### config.mk
export PLATFORM = ihp-sg13g2
export DESIGN_NAME = route_seq_ctrl
export DESIGN_NICKNAME = d
export VERILOG_FILES = /design/src/rtl/route_seq_ctrl.sv
export SDC_FILE = /design/constraint.sdc
export NUM_CORES = 1
export LEC_CHECK = 0
export BUFFER_PORTS_ARGS = -buffer_cell sg13g2_buf_2
export CORE_MARGIN = 20
export CORE_UTILIZATION = 40
export CTS_CLUSTER_DIAMETER = 40
export DETAILED_ROUTE_END_ITERATION = 6
export PLACE_DENSITY = 0.62
export SLEW_MARGIN = 20
export SYNTH_ARGS = -nofsm -noshare
export SYNTH_HDL_FRONTEND = slang
export SYNTH_SLANG_ARGS = --single-unit
### constraint.sdc
create_clock -name clk -period 1.4 [get_ports clk]
set_clock_uncertainty 0.15 [all_clocks]
set_input_delay 0.14 -clock clk [delete_from_list [all_inputs] [get_ports clk]]
set_output_delay 0.14 -clock clk [all_outputs]
set_load 0.05 [all_outputs]
### src/rtl/route_seq_ctrl.sv
// Sequencer for the route stage between the M1 matrix unit and the M2 sigmoid LUT.
// Runs M1 capture/LUT/writeback passes or GSRAM bypass passes; every output is registered.
module route_seq_ctrl #(
  parameter int NUM_WORDS = 10,
  parameter int LUT_LAT   = 2,
  parameter int ADDR_W    = 4
) (
  input  logic              clk,
  input  logic              rst_n,
  input  logic              start,
  input  logic              mode,
  input  logic              abort,
  output logic              Gate,
  output logic              RegLoadEn,
  output logic              RegLoadSel,
  output logic [ADDR_W-1:0] Addr,
  output logic              DataOutSel,
  output logic              sram_rd_en,
  output logic [ADDR_W-1:0] sram_addr,
  output logic              lut_start,
  output logic              busy,
  output logic              done
);

  localparam int                CNT_W    = $clog2(LUT_LAT + 1);
  localparam logic [ADDR_W-1:0] LAST_IDX = ADDR_W'(NUM_WORDS - 1);
  localparam logic [CNT_W-1:0]  LAT_CNT  = CNT_W'(LUT_LAT);

  typedef enum logic [2:0] {
    S_IDLE,
    S_LOAD,
    S_READ,
    S_WAIT,
    S_WB,
    S_SRAM,
    S_FLUSH,
    S_DONE
  } state_t;

  state_t            state_q, state_d;
  logic [ADDR_W-1:0] idx_q, idx_d;
  logic [CNT_W-1:0]  cnt_q, cnt_d;

  logic              gate_q, gate_d;
  logic              reg_load_en_q, reg_load_en_d;
  logic              reg_load_sel_q, reg_load_sel_d;
  logic [ADDR_W-1:0] addr_q, addr_d;
  logic              data_out_sel_q, data_out_sel_d;
  logic              sram_rd_en_q, sram_rd_en_d;
  logic [ADDR_W-1:0] sram_addr_q, sram_addr_d;
  logic              lut_start_q, lut_start_d;
  logic              busy_q, busy_d;
  logic              done_q, done_d;

  // Next-state logic; abort overrides every transition, including start.
  always_comb begin
    state_d = state_q;
    idx_d   = idx_q;
    cnt_d   = cnt_q;
    case (state_q)
      S_IDLE: begin
        idx_d = '0;
        cnt_d = '0;
        if (start) state_d = mode ? S_SRAM : S_LOAD;
      end
      S_LOAD:  state_d = S_READ;
      S_READ: begin
        state_d = S_WAIT;
        cnt_d   = LAT_CNT;
      end
      S_WAIT: begin
        if (cnt_q <= CNT_W'(1)) begin
          state_d = S_WB;
          cnt_d   = '0;
        end else begin
          cnt_d = cnt_q - CNT_W'(1);
        end
      end
      S_WB: begin
        if (idx_q == LAST_IDX) begin
          state_d = S_DONE;
        end else begin
          idx_d   = idx_q + ADDR_W'(1);
          state_d = S_READ;
        end
      end
      S_SRAM: begin
        if (idx_q == LAST_IDX) begin
          state_d = S_FLUSH;
          idx_d   = '0;
        end else begin
          idx_d = idx_q + ADDR_W'(1);
        end
      end
      S_FLUSH: state_d = S_DONE;
      S_DONE: begin
        state_d = S_IDLE;
        idx_d   = '0;
      end
      default: state_d = S_IDLE;
    endcase
    if (abort) begin
      state_d = S_IDLE;
      idx_d   = '0;
      cnt_d   = '0;
    end
  end

  // Outputs are decoded from the upcoming state so the registers line up with it.
  always_comb begin
    gate_d         = (state_d == S_LOAD) || (state_d == S_READ) || (state_d == S_WB);
    reg_load_en_d  = (state_d == S_LOAD) || (state_d == S_WB);
    reg_load_sel_d = (state_d == S_WB);
    addr_d         = '0;
    if ((state_d == S_READ) || (state_d == S_WAIT) || (state_d == S_WB)) addr_d = idx_d;
    data_out_sel_d = (state_d == S_SRAM) || (state_d == S_FLUSH);
    sram_rd_en_d   = (state_d == S_SRAM);
    sram_addr_d    = (state_d == S_SRAM) ? idx_d : '0;
    // GSRAM data arrives one cycle after the read strobe, so bypass lut_start trails it.
    lut_start_d    = !abort && (((state_q == S_READ) && (state_d == S_WAIT)) || sram_rd_en_q);
    busy_d         = (state_d != S_IDLE);
    done_d         = (state_d == S_DONE);
  end

  always_ff @(posedge clk or negedge rst_n) begin
    if (!rst_n) begin
      state_q        <= S_IDLE;
      idx_q          <= '0;
      cnt_q          <= '0;
      gate_q         <= 1'b0;
      reg_load_en_q  <= 1'b0;
      reg_load_sel_q <= 1'b0;
      addr_q         <= '0;
      data_out_sel_q <= 1'b0;
      sram_rd_en_q   <= 1'b0;
      sram_addr_q    <= '0;
      lut_start_q    <= 1'b0;
      busy_q         <= 1'b0;
      done_q         <= 1'b0;
    end else begin
      state_q        <= state_d;
      idx_q          <= idx_d;
      cnt_q          <= cnt_d;
      gate_q         <= gate_d;
      reg_load_en_q  <= reg_load_en_d;
      reg_load_sel_q <= reg_load_sel_d;
      addr_q         <= addr_d;
      data_out_sel_q <= data_out_sel_d;
      sram_rd_en_q   <= sram_rd_en_d;
      sram_addr_q    <= sram_addr_d;
      lut_start_q    <= lut_start_d;
      busy_q         <= busy_d;
      done_q         <= done_d;
    end
  end

  assign Gate       = gate_q;
  assign RegLoadEn  = reg_load_en_q;
  assign RegLoadSel = reg_load_sel_q;
  assign Addr       = addr_q;
  assign DataOutSel = data_out_sel_q;
  assign sram_rd_en = sram_rd_en_q;
  assign sram_addr  = sram_addr_q;
  assign lut_start  = lut_start_q;
  assign busy       = busy_q;
  assign done       = done_q;

endmodule
# Word-level counts from Yosys, hierarchy flattened
# Cells that the tools add are included.
[op_classes]
mux = 16
magnitude_cmp = 1
n_reduce_logical = 14
addsub = 2
eq_ne = 15
[ops]
columns = ["op", "n"]
rows = [
  ["== test 3 bit (second input constant)", 8],
  ["case mux 3 bit (8 select lines)", 1],
  ["2-to-1 mux 4 bit", 5],
  ["2-to-1 mux 3 bit", 6],
  ["== test 3 x 2 -> 1 bit (second input constant)", 4],
  ["case mux 4 bit (3 select lines)", 1],
  ["logical OR 1 bit", 7],
  ["== test 3 x 1 -> 1 bit (second input constant)", 2],
  ["case mux 2 bit (3 select lines)", 1],
  ["adder 4 x 1 -> 4 bit (second input constant)", 1],
  ["== test 4 bit (second input constant)", 1],
  ["2-to-1 mux 2 bit", 2],
  ["nonzero test 4 bit", 1],
  ["zero test 3 bit", 1],
  ["nonzero test 3 bit", 1],
  ["less-or-equal comparator 2 x 1 -> 1 bit (second input constant)", 1],
  ["logical AND 1 bit", 2],
  ["OR reduction 2 bit", 1],
  ["subtractor 2 x 1 -> 2 bit (second input constant)", 1],
  ["zero test 1 bit", 1],
]
[word_totals]
out_inout_bits = 16
wordCells = 61
in_bits = 5
regBits = 25

# Longest topological paths before layout
# Gate-level depths: netlist (run 1).
[depth]
word_depth = 8
depth_mapped = 8
mapped_depth_nobuf = 7

# Worst setup path before layout (run 1)
# Ideal clock, no wire load.
[synth_timing]
path_kind = "register to register"
from = "register idx_q[0]"
to = "register addr_q[0], in the netlist Addr[0]"
required_time_ns = 1.134
setup_time_ns = 0.116
period_less_slack_ns = 1.281
path_stages_with_launch = 7
slack_ns = 0.119
arrival_time_ns = 1.015
n_path_buf = 0
path_cell_list = "dfrbpq_1 nor2b_2 a21oi_2 nor4_2 and4_1 a21o_2 and2_1"
[synth_between]
elab_cells_between_ends = 16
classes_between = "1 x add/sub; 4 x eq/ne; 9 x mux; 2 x reduce/logical"
[synth_rtl]
columns = ["item", "line", "source"]
rows = [
  ["start, declared", "41", "logic [ADDR_W-1:0] idx_q, idx_d;"],
  ["start signal, assigned", "142", "idx_q <= idx_d;"],
  ["== test 4 bit (*)", "80, 88", ""],
  ["2-to-1 mux 3 bit, on equally long branches", "88, 80", ""],
  ["case mux 3 bit (8 select lines) (*)", "60", "case (state_q)"],
  ["2-to-1 mux 3 bit (*)", "102", "if (abort) begin"],
  ["== test 3 bit (*)", "-", ""],
  ["via reg_load_sel_d", "46", "logic reg_load_sel_q, reg_load_sel_d;"],
  ["logical OR 1 bit (*)", "115", "if ((state_d == S_READ) || (state_d == S_WAIT) || (state_d == S_WB)) addr_d = idx_d;"],
  ["2-to-1 mux 4 bit (*)", "115", ""],
  ["via addr_d[0]", "47", "logic [ADDR_W-1:0] addr_q, addr_d;"],
  ["end signal, assigned", "147", "addr_q <= addr_d;"],
  ["end, declared", "47", ""],
]
# The timed path passes the listed nets; every way through them passes the cells marked *.
# A chain may end at the register's enable or synchronous reset.

# Worst setup path after layout (run 1)
[layout_timing]
from = "register idx_q[3]"
to = "register addr_q[1], in the netlist Addr[1]"
# Same word-level chain as after synthesis.

==> results of run 1 <==
cell usage in the layout, fill, tap and decap left out, types with 2 or more instances in the layout:
cell	count
or2_1	5
buf_2	21
nor2b_2	2
nor2b_1	2
nor4_2	2
o21ai_1	7
a21oi_1	8
a22oi_1	6
nor2_1	11
nand3_1	2
nand2b_1	5
dfrbpq_1	23
buf_4	5
xnor2_1	2
inv_1	12
and2_1	12
buf_1	12
dfrbpq_2	2
nand2_1	8
metal layers:
layer   vias up  part of all wire (%)  GRT usage [%]
Metal2      404                    57          11.27
Metal5        -                     0              0
Metal4        0                   1.3              0
Metal3       12                    42          6.325
Metal1      500                     -              -
what timing repair did:
action | 4_1_cts | 5_1_grt
endpoints found under the setup margin | 0 | 5
hold buffers | 1 | 0
resized for setup | 0 | 3
hold endpoints to repair | 1 | 0
setup buffers | 0 | 0
registers in the layout, summed over array words and instances, names as in the netlist, 2 cells and up:
register   count
sram_addr      4
cnt_q          2
idx_q          4
state_q        3
Addr           4
logic make-up after synthesis:
family,count (synthesis),share of synthesized area [%]
AOI/OAI and AO/OA,25,12.04
xor gates and xnor gates,3,2.038
buffers and inverters,14,4.500
DFF,25,57.31
and+or+nand+nor,55,24.11
per-stage QoR:
stage	setup WS [ns]	hold WS [ns]	total power, mW	area (um^2)
after CTS	0.06041	0.004066	1.821	2480
after floorplan	0.1188	0.08701	1.408	2137
after global routing	0.006359	0.005460	1.887	2489
after detailed placement	0.06500	0.1314	1.533	2375
final	0.07484	0.009026	1.804	2489
after global placement	0.09971	0.1357	1.526	2375
final timing paths:
| path | depth (start not counted) | end | slack (ns) | startpoint |
|---|---|---|---|---|
| setup / recovery | 6 | Addr[1] | 0.07 | idx_q[3] |
| hold / removal | 1 | sram_addr[1] | 0.009 | rst_n |
| setup reg to reg | 6 | Addr[1] | 0.07 | idx_q[3] |
| hold reg to reg | 2 | lut_start | 0.14 | sram_rd_en |
| max in group asynchronous | 2 | cnt_q[1] | 0.80 | rst_n |
| min in group clk | 2 | lut_start | 0.14 | sram_rd_en |
worst max-delay path: cells and delay by family (launching register included):
| family | cells | cell delay [ns] |
|---|---|---|
| and+or+nand+nor | 4 | 0.65 |
| DFF | 1 | 0.22 |
| AOI/OAI and AO/OA | 2 | 0.19 |
layout make-up:
class | instances | share of cell area, %
clock buffer | 5 | 2.915
multi-input combinational | 83 | 33.02
timing repair buffer | 34 | 11.81
inverter | 10 | 2.259
sequential | 25 | 49.34
clock inverter | 3 | 0.6560
power groups by stage:
stage                     Sequential (mW)  Clock, mW  Combinational, mW
after global routing                 1.12      0.319              0.448
after floorplan                      1.20          0              0.208
after global placement               1.12          0              0.405
after detailed placement             1.12          0              0.410
after CTS                            1.11      0.298              0.412
final                                1.11      0.283              0.408
==> impl_results.md, run 1 <==
* Status: complete, no violations
* # clock sinks at 25
* Fillcell total at 301
* Critical path fanouts, max at 4
* Initial drt markers at 42
* Net Count, Synth at approximately 130
* Total negative slack at 0 ns
* Crit-path slowest cell: dfrbpq_1
* Synth area leader: dfrbpq_1
* Clk buf depth at 2
* Hold Crit Class: primary input to async pin
* CP peak stage delay at between 0.2 and 0.25 ns
* Layout Utilization at 50.48%
* Finished Layout Cells at 160
* GRT Total Usage at 4.237%
* Footprint of the multi-input gates at 821.9 um^2
* Seq cells post-synth at 25
* Fin nets at 164
* Clk root buf: buf_4
* WS Path Type: flip-flop to flip-flop
* Mapped Area at 2137 um^2
* DR vias at 916
* Final hold violations at 0
* Yosys warns at 1
* First-pass GRT wire length at 5788 um
* Max rail drop VDD at 4150 uV
* Vias per cell at 5.725
* Critical Path Source Type: flip-flop
* Clock power share at approximately 16%
* Largest net degree at the start of global routing at 9
* Number of port buffers at 20
* Part of the power in registers at 61.7%
* Chip Width at roughly 110 um
* FF+latch area at between 1000 and 1500 um^2
* Dpl cells at 151
* Sw frac at 24.55%
* Avg Inst Size Synth at 17.52 um^2
* Count leader, synth: dfrbpq_1
* Max-cap violations at 0
* Post-synth top cells: dfrbpq_1 (25), and2_1 (12), nor2_1 (11)
* Yosys top cell area share at 57.31%
* Antenna Diode Count at 0
* Predominant post-synthesis flop cell: dfrbpq_1
* Tightest Pin Transition at 0.2267 ns
* Final Wtd Congestion at ~0.48
* Metal3 WL post-DR at roughly 1500 um
* Netlist cell types at 29
* Clock latency at the later pin of the worst-skew pair at 0.19 ns
* Initial Util at approximately 43%
* Register area share after synthesis at 57.31%
* Total core area at 4932 um^2
* CTS H-tree lvls at 2
* Clk slew on worst S/H paths at 0.04 ns
* PD cells at between 700 and 800 nW/um^2
* RSZ-0062 raised after global routing: false
* Metal2 Wirelength at 2049 um
* Gr ovfl total at 0
* Wire length per cell at 22.52 um
* Post-route ant nets at 0
* Die ar. at 12790 um^2
* Row count at 18
* N_taps at 0
* Dpl hpwl at around 2900 um
* Static Leakage at 161.6 nW
* Max-fanout violation count at 0
* TritonCTS clock tree: done
* Share of cells above drive strength 1 at around 23%
* Final Cycle Share at 94.65%
* Slew Limit Headroom at approximately nine tenths
* Initial antenna violation count at 0
* DRT Pass-1 Iters at 4
* Max-slew violation count at 0
* Worst setup EP type: flip-flop
* Area Growth Syn to Fin at 16.47%
* Top cells by area, synth: dfrbpq_1 (57%), and2_1 (5.1%), nor2_1 (3.7%), a21oi_1 (3.4%), a22oi_1 (3.0%)
* P_int at ~1.4 mW
* Final setup viols at 0
* WP data arrival at 1.25 ns
* Crit-path cells: nor2b_2 -> a21oi_2 -> nor4_2 -> and4_1 -> a21o_2 -> and2_1
* Shortest period the worst path allows at 1.325 ns
* # IOs at 21
* Die H at 113.1 um
* Routed wire length at roughly 3600 um
* Total CTS buffers at 5
* DR WL Metal4 at about 47 um
* FMAX at ~0.75 GHz
* Net Sw Power at roughly 440 uW
* Syn Inst Count at 122
* Comb pwr share at 22.6%
* # DRC at 0
* Worst EP required at 1.33 ns
* Vias in the first global route at 920
Power figures use the tool's default switching activity.
==> run 2: changes to the inputs <==
--- a/config.mk
+++ b/config.mk
@@ -5,7 +5,7 @@
 export SDC_FILE = /design/constraint.sdc
 export NUM_CORES = 1
 export LEC_CHECK = 0
-export BUFFER_PORTS_ARGS = -buffer_cell sg13g2_buf_2
+export BUFFER_PORTS_ARGS = -buffer_cell sg13g2_buf_4
 export CORE_MARGIN = 20
 export CORE_UTILIZATION = 40
 export CTS_CLUSTER_DIAMETER = 40
==> run 2 against run 1 <==
Against the previous run: die area unchanged; combinational power increased by 7.8%; fmax decreased by 0.51%; register-to-register slack about the same; clock power increased by 2%; power increased by 2.1%; sequential share of layout area decreased by 3.0 points; cell area increased by 6.6%; critical path depth unchanged; count of clock-buffer cells in the layout unchanged; worst setup slack got worse by 0.0067 ns; critical endpoint is now Addr[2].
==> impl_results.md, run 2 (synthesis results as in run 1) <==
* Critical Path Source Type: flip-flop
* Die ar. at 12790 um^2
* Most frequent cells in the layout: buf_4 (25), dfrbpq_1 (23), buf_1 (17)
* Largest net degree at the start of global routing at 9
* RSZ-0062 raised after global routing: false
* TritonCTS clock tree: done
* FMAX at 0.7508 GHz
* Design area at 2653 um^2
* Net Sw Power at between 400 and 500 uW
* WP data arrival at about 1.3 ns
* Final Cycle Share at 95.14%
* Critical path fanouts, max at 4
* Post-DP Area at 2504 um^2
* Max rail drop VDD at approximately 3400 uV
* Final setup viols at 0
* Final Wtd Congestion at 0.4827
* Reg-to-Reg End: Addr[2]
* PD cells at approximately 690 nW/um^2
* Total CTS buffers at 5
* # IOs at 21
* Hold Path End: lut_start
* Clock latency at the later pin of the worst-skew pair at approximately 0.19 ns
* Initial antenna violation count at 0
* Hold Crit Class: flip-flop to flip-flop
* Slew Limit Headroom at 90.83%
* Gr ovfl total at 0
* WS Path Type: flip-flop to flip-flop
* Share of cells above drive strength 1 at 24.24%
* Area Growth Syn to Fin at 24.11%
* Worst EP required at 1.33 ns
* RR Startpoint: idx_q[3]
* Status: complete, no violations
* Static Leakage at 155.1 nW
* Commonest non-fill, non-tap cell in the layout: buf_4
* Fin nets at roughly 170
* CTS H-tree lvls at 2
* GRT Total Usage at 4.352%
* Shortest period the worst path allows at 1.332 ns
* P_int at 1.388 mW
* Clk buf depth at 2
* Post-route ant nets at 0
* Hold Startpoint: sram_rd_en
* Crit-path slowest cell: dfrbpq_1
* Number of port buffers at 20
* Chip Width at around 110 um
* Finished Layout Cells at 165
* CP peak stage delay at approximately 0.22 ns
* R2r worst-path depth at 6
* Clock power share at 15.6%
* Initial Util at 43.34%
* Row count at 18
* Hold Path Stages at 2
* Total core area at 4932 um^2
* Dpl cells at 154
* Top delay family on crit path: simple AND/OR/NAND/NOR gates
* Part of the power in registers at 60.5%
* Tightest Pin Transition at 0.2298 ns
* Dpl hpwl at 2970 um
* DRT Pass-1 Iters at 4
* N_taps at 0
* Final hold violations at 0
* # DRC at 0
* Max-cap violations at 0
* Sw frac at 24.64%
* Wire length per cell at 22.77 um
* Max-fanout violation count at 0
* Worst setup EP type: flip-flop
* Final Total Pwr at 1.842 mW
* First-pass GRT wire length at between 5000 and 6000 um
* Reg2reg setup slack at 0.07 ns
* Antenna Diode Count at 0
* # clock sinks at 25
* Buf/Inv on CP at 0
* Die H at 113.1 um
* Vias in the first global route at 947
* Clk slew on worst S/H paths at 0.04 ns
* Clk root buf: buf_4
* Routed wire length at 3757 um
* Vias per cell at 5.709
* Crit-path cells: nor2b_2 -> a21oi_2 -> nor4_2 -> and4_1 -> a21o_2 -> and2_1
* Comb pwr share at 23.9%
* Initial drt markers at 49
* Total negative slack at 0 ns
* Max-slew violation count at 0
* DR vias at 942
## run 2: cell types whose count changed in the layout (fill, tap and decap cells not counted), sizes merged
cell         previous run  this run
dlygate4sd3             1         2
buf                    38        42
## run 2: routing by layer
layer	up-vias	global-route usage (%)	wire (um)
Metal3	15	6.153	1491
Metal5	-	0	0
Metal1	517	-	-
Metal4	0	0	104
Metal2	410	12.04	2162
## run 2: worst register-to-register path: stages, from the launching register on
cell	delay, ns
dfrbpq_1	0.22
nor2b_2	0.17
a21oi_2	0.09
nor4_2	0.19
and4_1	0.21
a21o_2	0.10
and2_1	0.09
## run 2: power groups by stage
| stage | Combinational [mW] | Clock [mW] | Sequential (mW) |
|---|---|---|---|
| final | 0.440 | 0.288 | 1.11 |
| after global routing | 0.483 | 0.320 | 1.12 |
| after CTS | 0.436 | 0.298 | 1.11 |
| after detailed placement | 0.431 | 0 | 1.13 |
| after global placement | 0.428 | 0 | 1.12 |
| after floorplan | 0.208 | 0 | 1.20 |
## run 2: through the flow
stage | hold WS (ns) | setup slack (ns) | utilization (%)
after detailed placement | 0.1432 | 0.07279 | 50.77
after CTS | 0.1562 | 0.06178 | 53.24
after global placement | 0.1482 | 0.08456 | 50.77
final | 0.1493 | 0.06810 | 53.79
after floorplan | 0.08701 | 0.1188 | -
after global routing | 0.1870 | 0.01425 | 53.79
## run 2: worst max-delay path by stage
stage,endpoint,from,cells past startpoint,slack [ns]
floorplan,Addr[0],idx_q[0],6,0.12
global placement,sram_addr[3],state_q[0],7,0.08
detailed placement,Addr[2],idx_q[1],7,0.07
CTS,Addr[2],idx_q[1],7,0.06
global route,Addr[2],idx_q[3],6,0.01
finish,Addr[2],idx_q[3],6,0.07
## run 2: repair_timing
item                                    4_1_cts  5_1_grt
gates resized for setup                       0        7
hold buffers                                  2        0
hold endpoints to repair                      2        0
endpoints found under the setup margin        0       11
setup buffers                                 0        1
## run 2: final cells by class
type	instances	area, um^2
Timing Repair Buffer	39	446.3
Clock buffer	5	72.58
Clock inverter	3	16.33
Inverter	10	58.06
Multi-Input combinational cell	83	831.0
Fill cell	290	2279
Sequential cell	25	1228
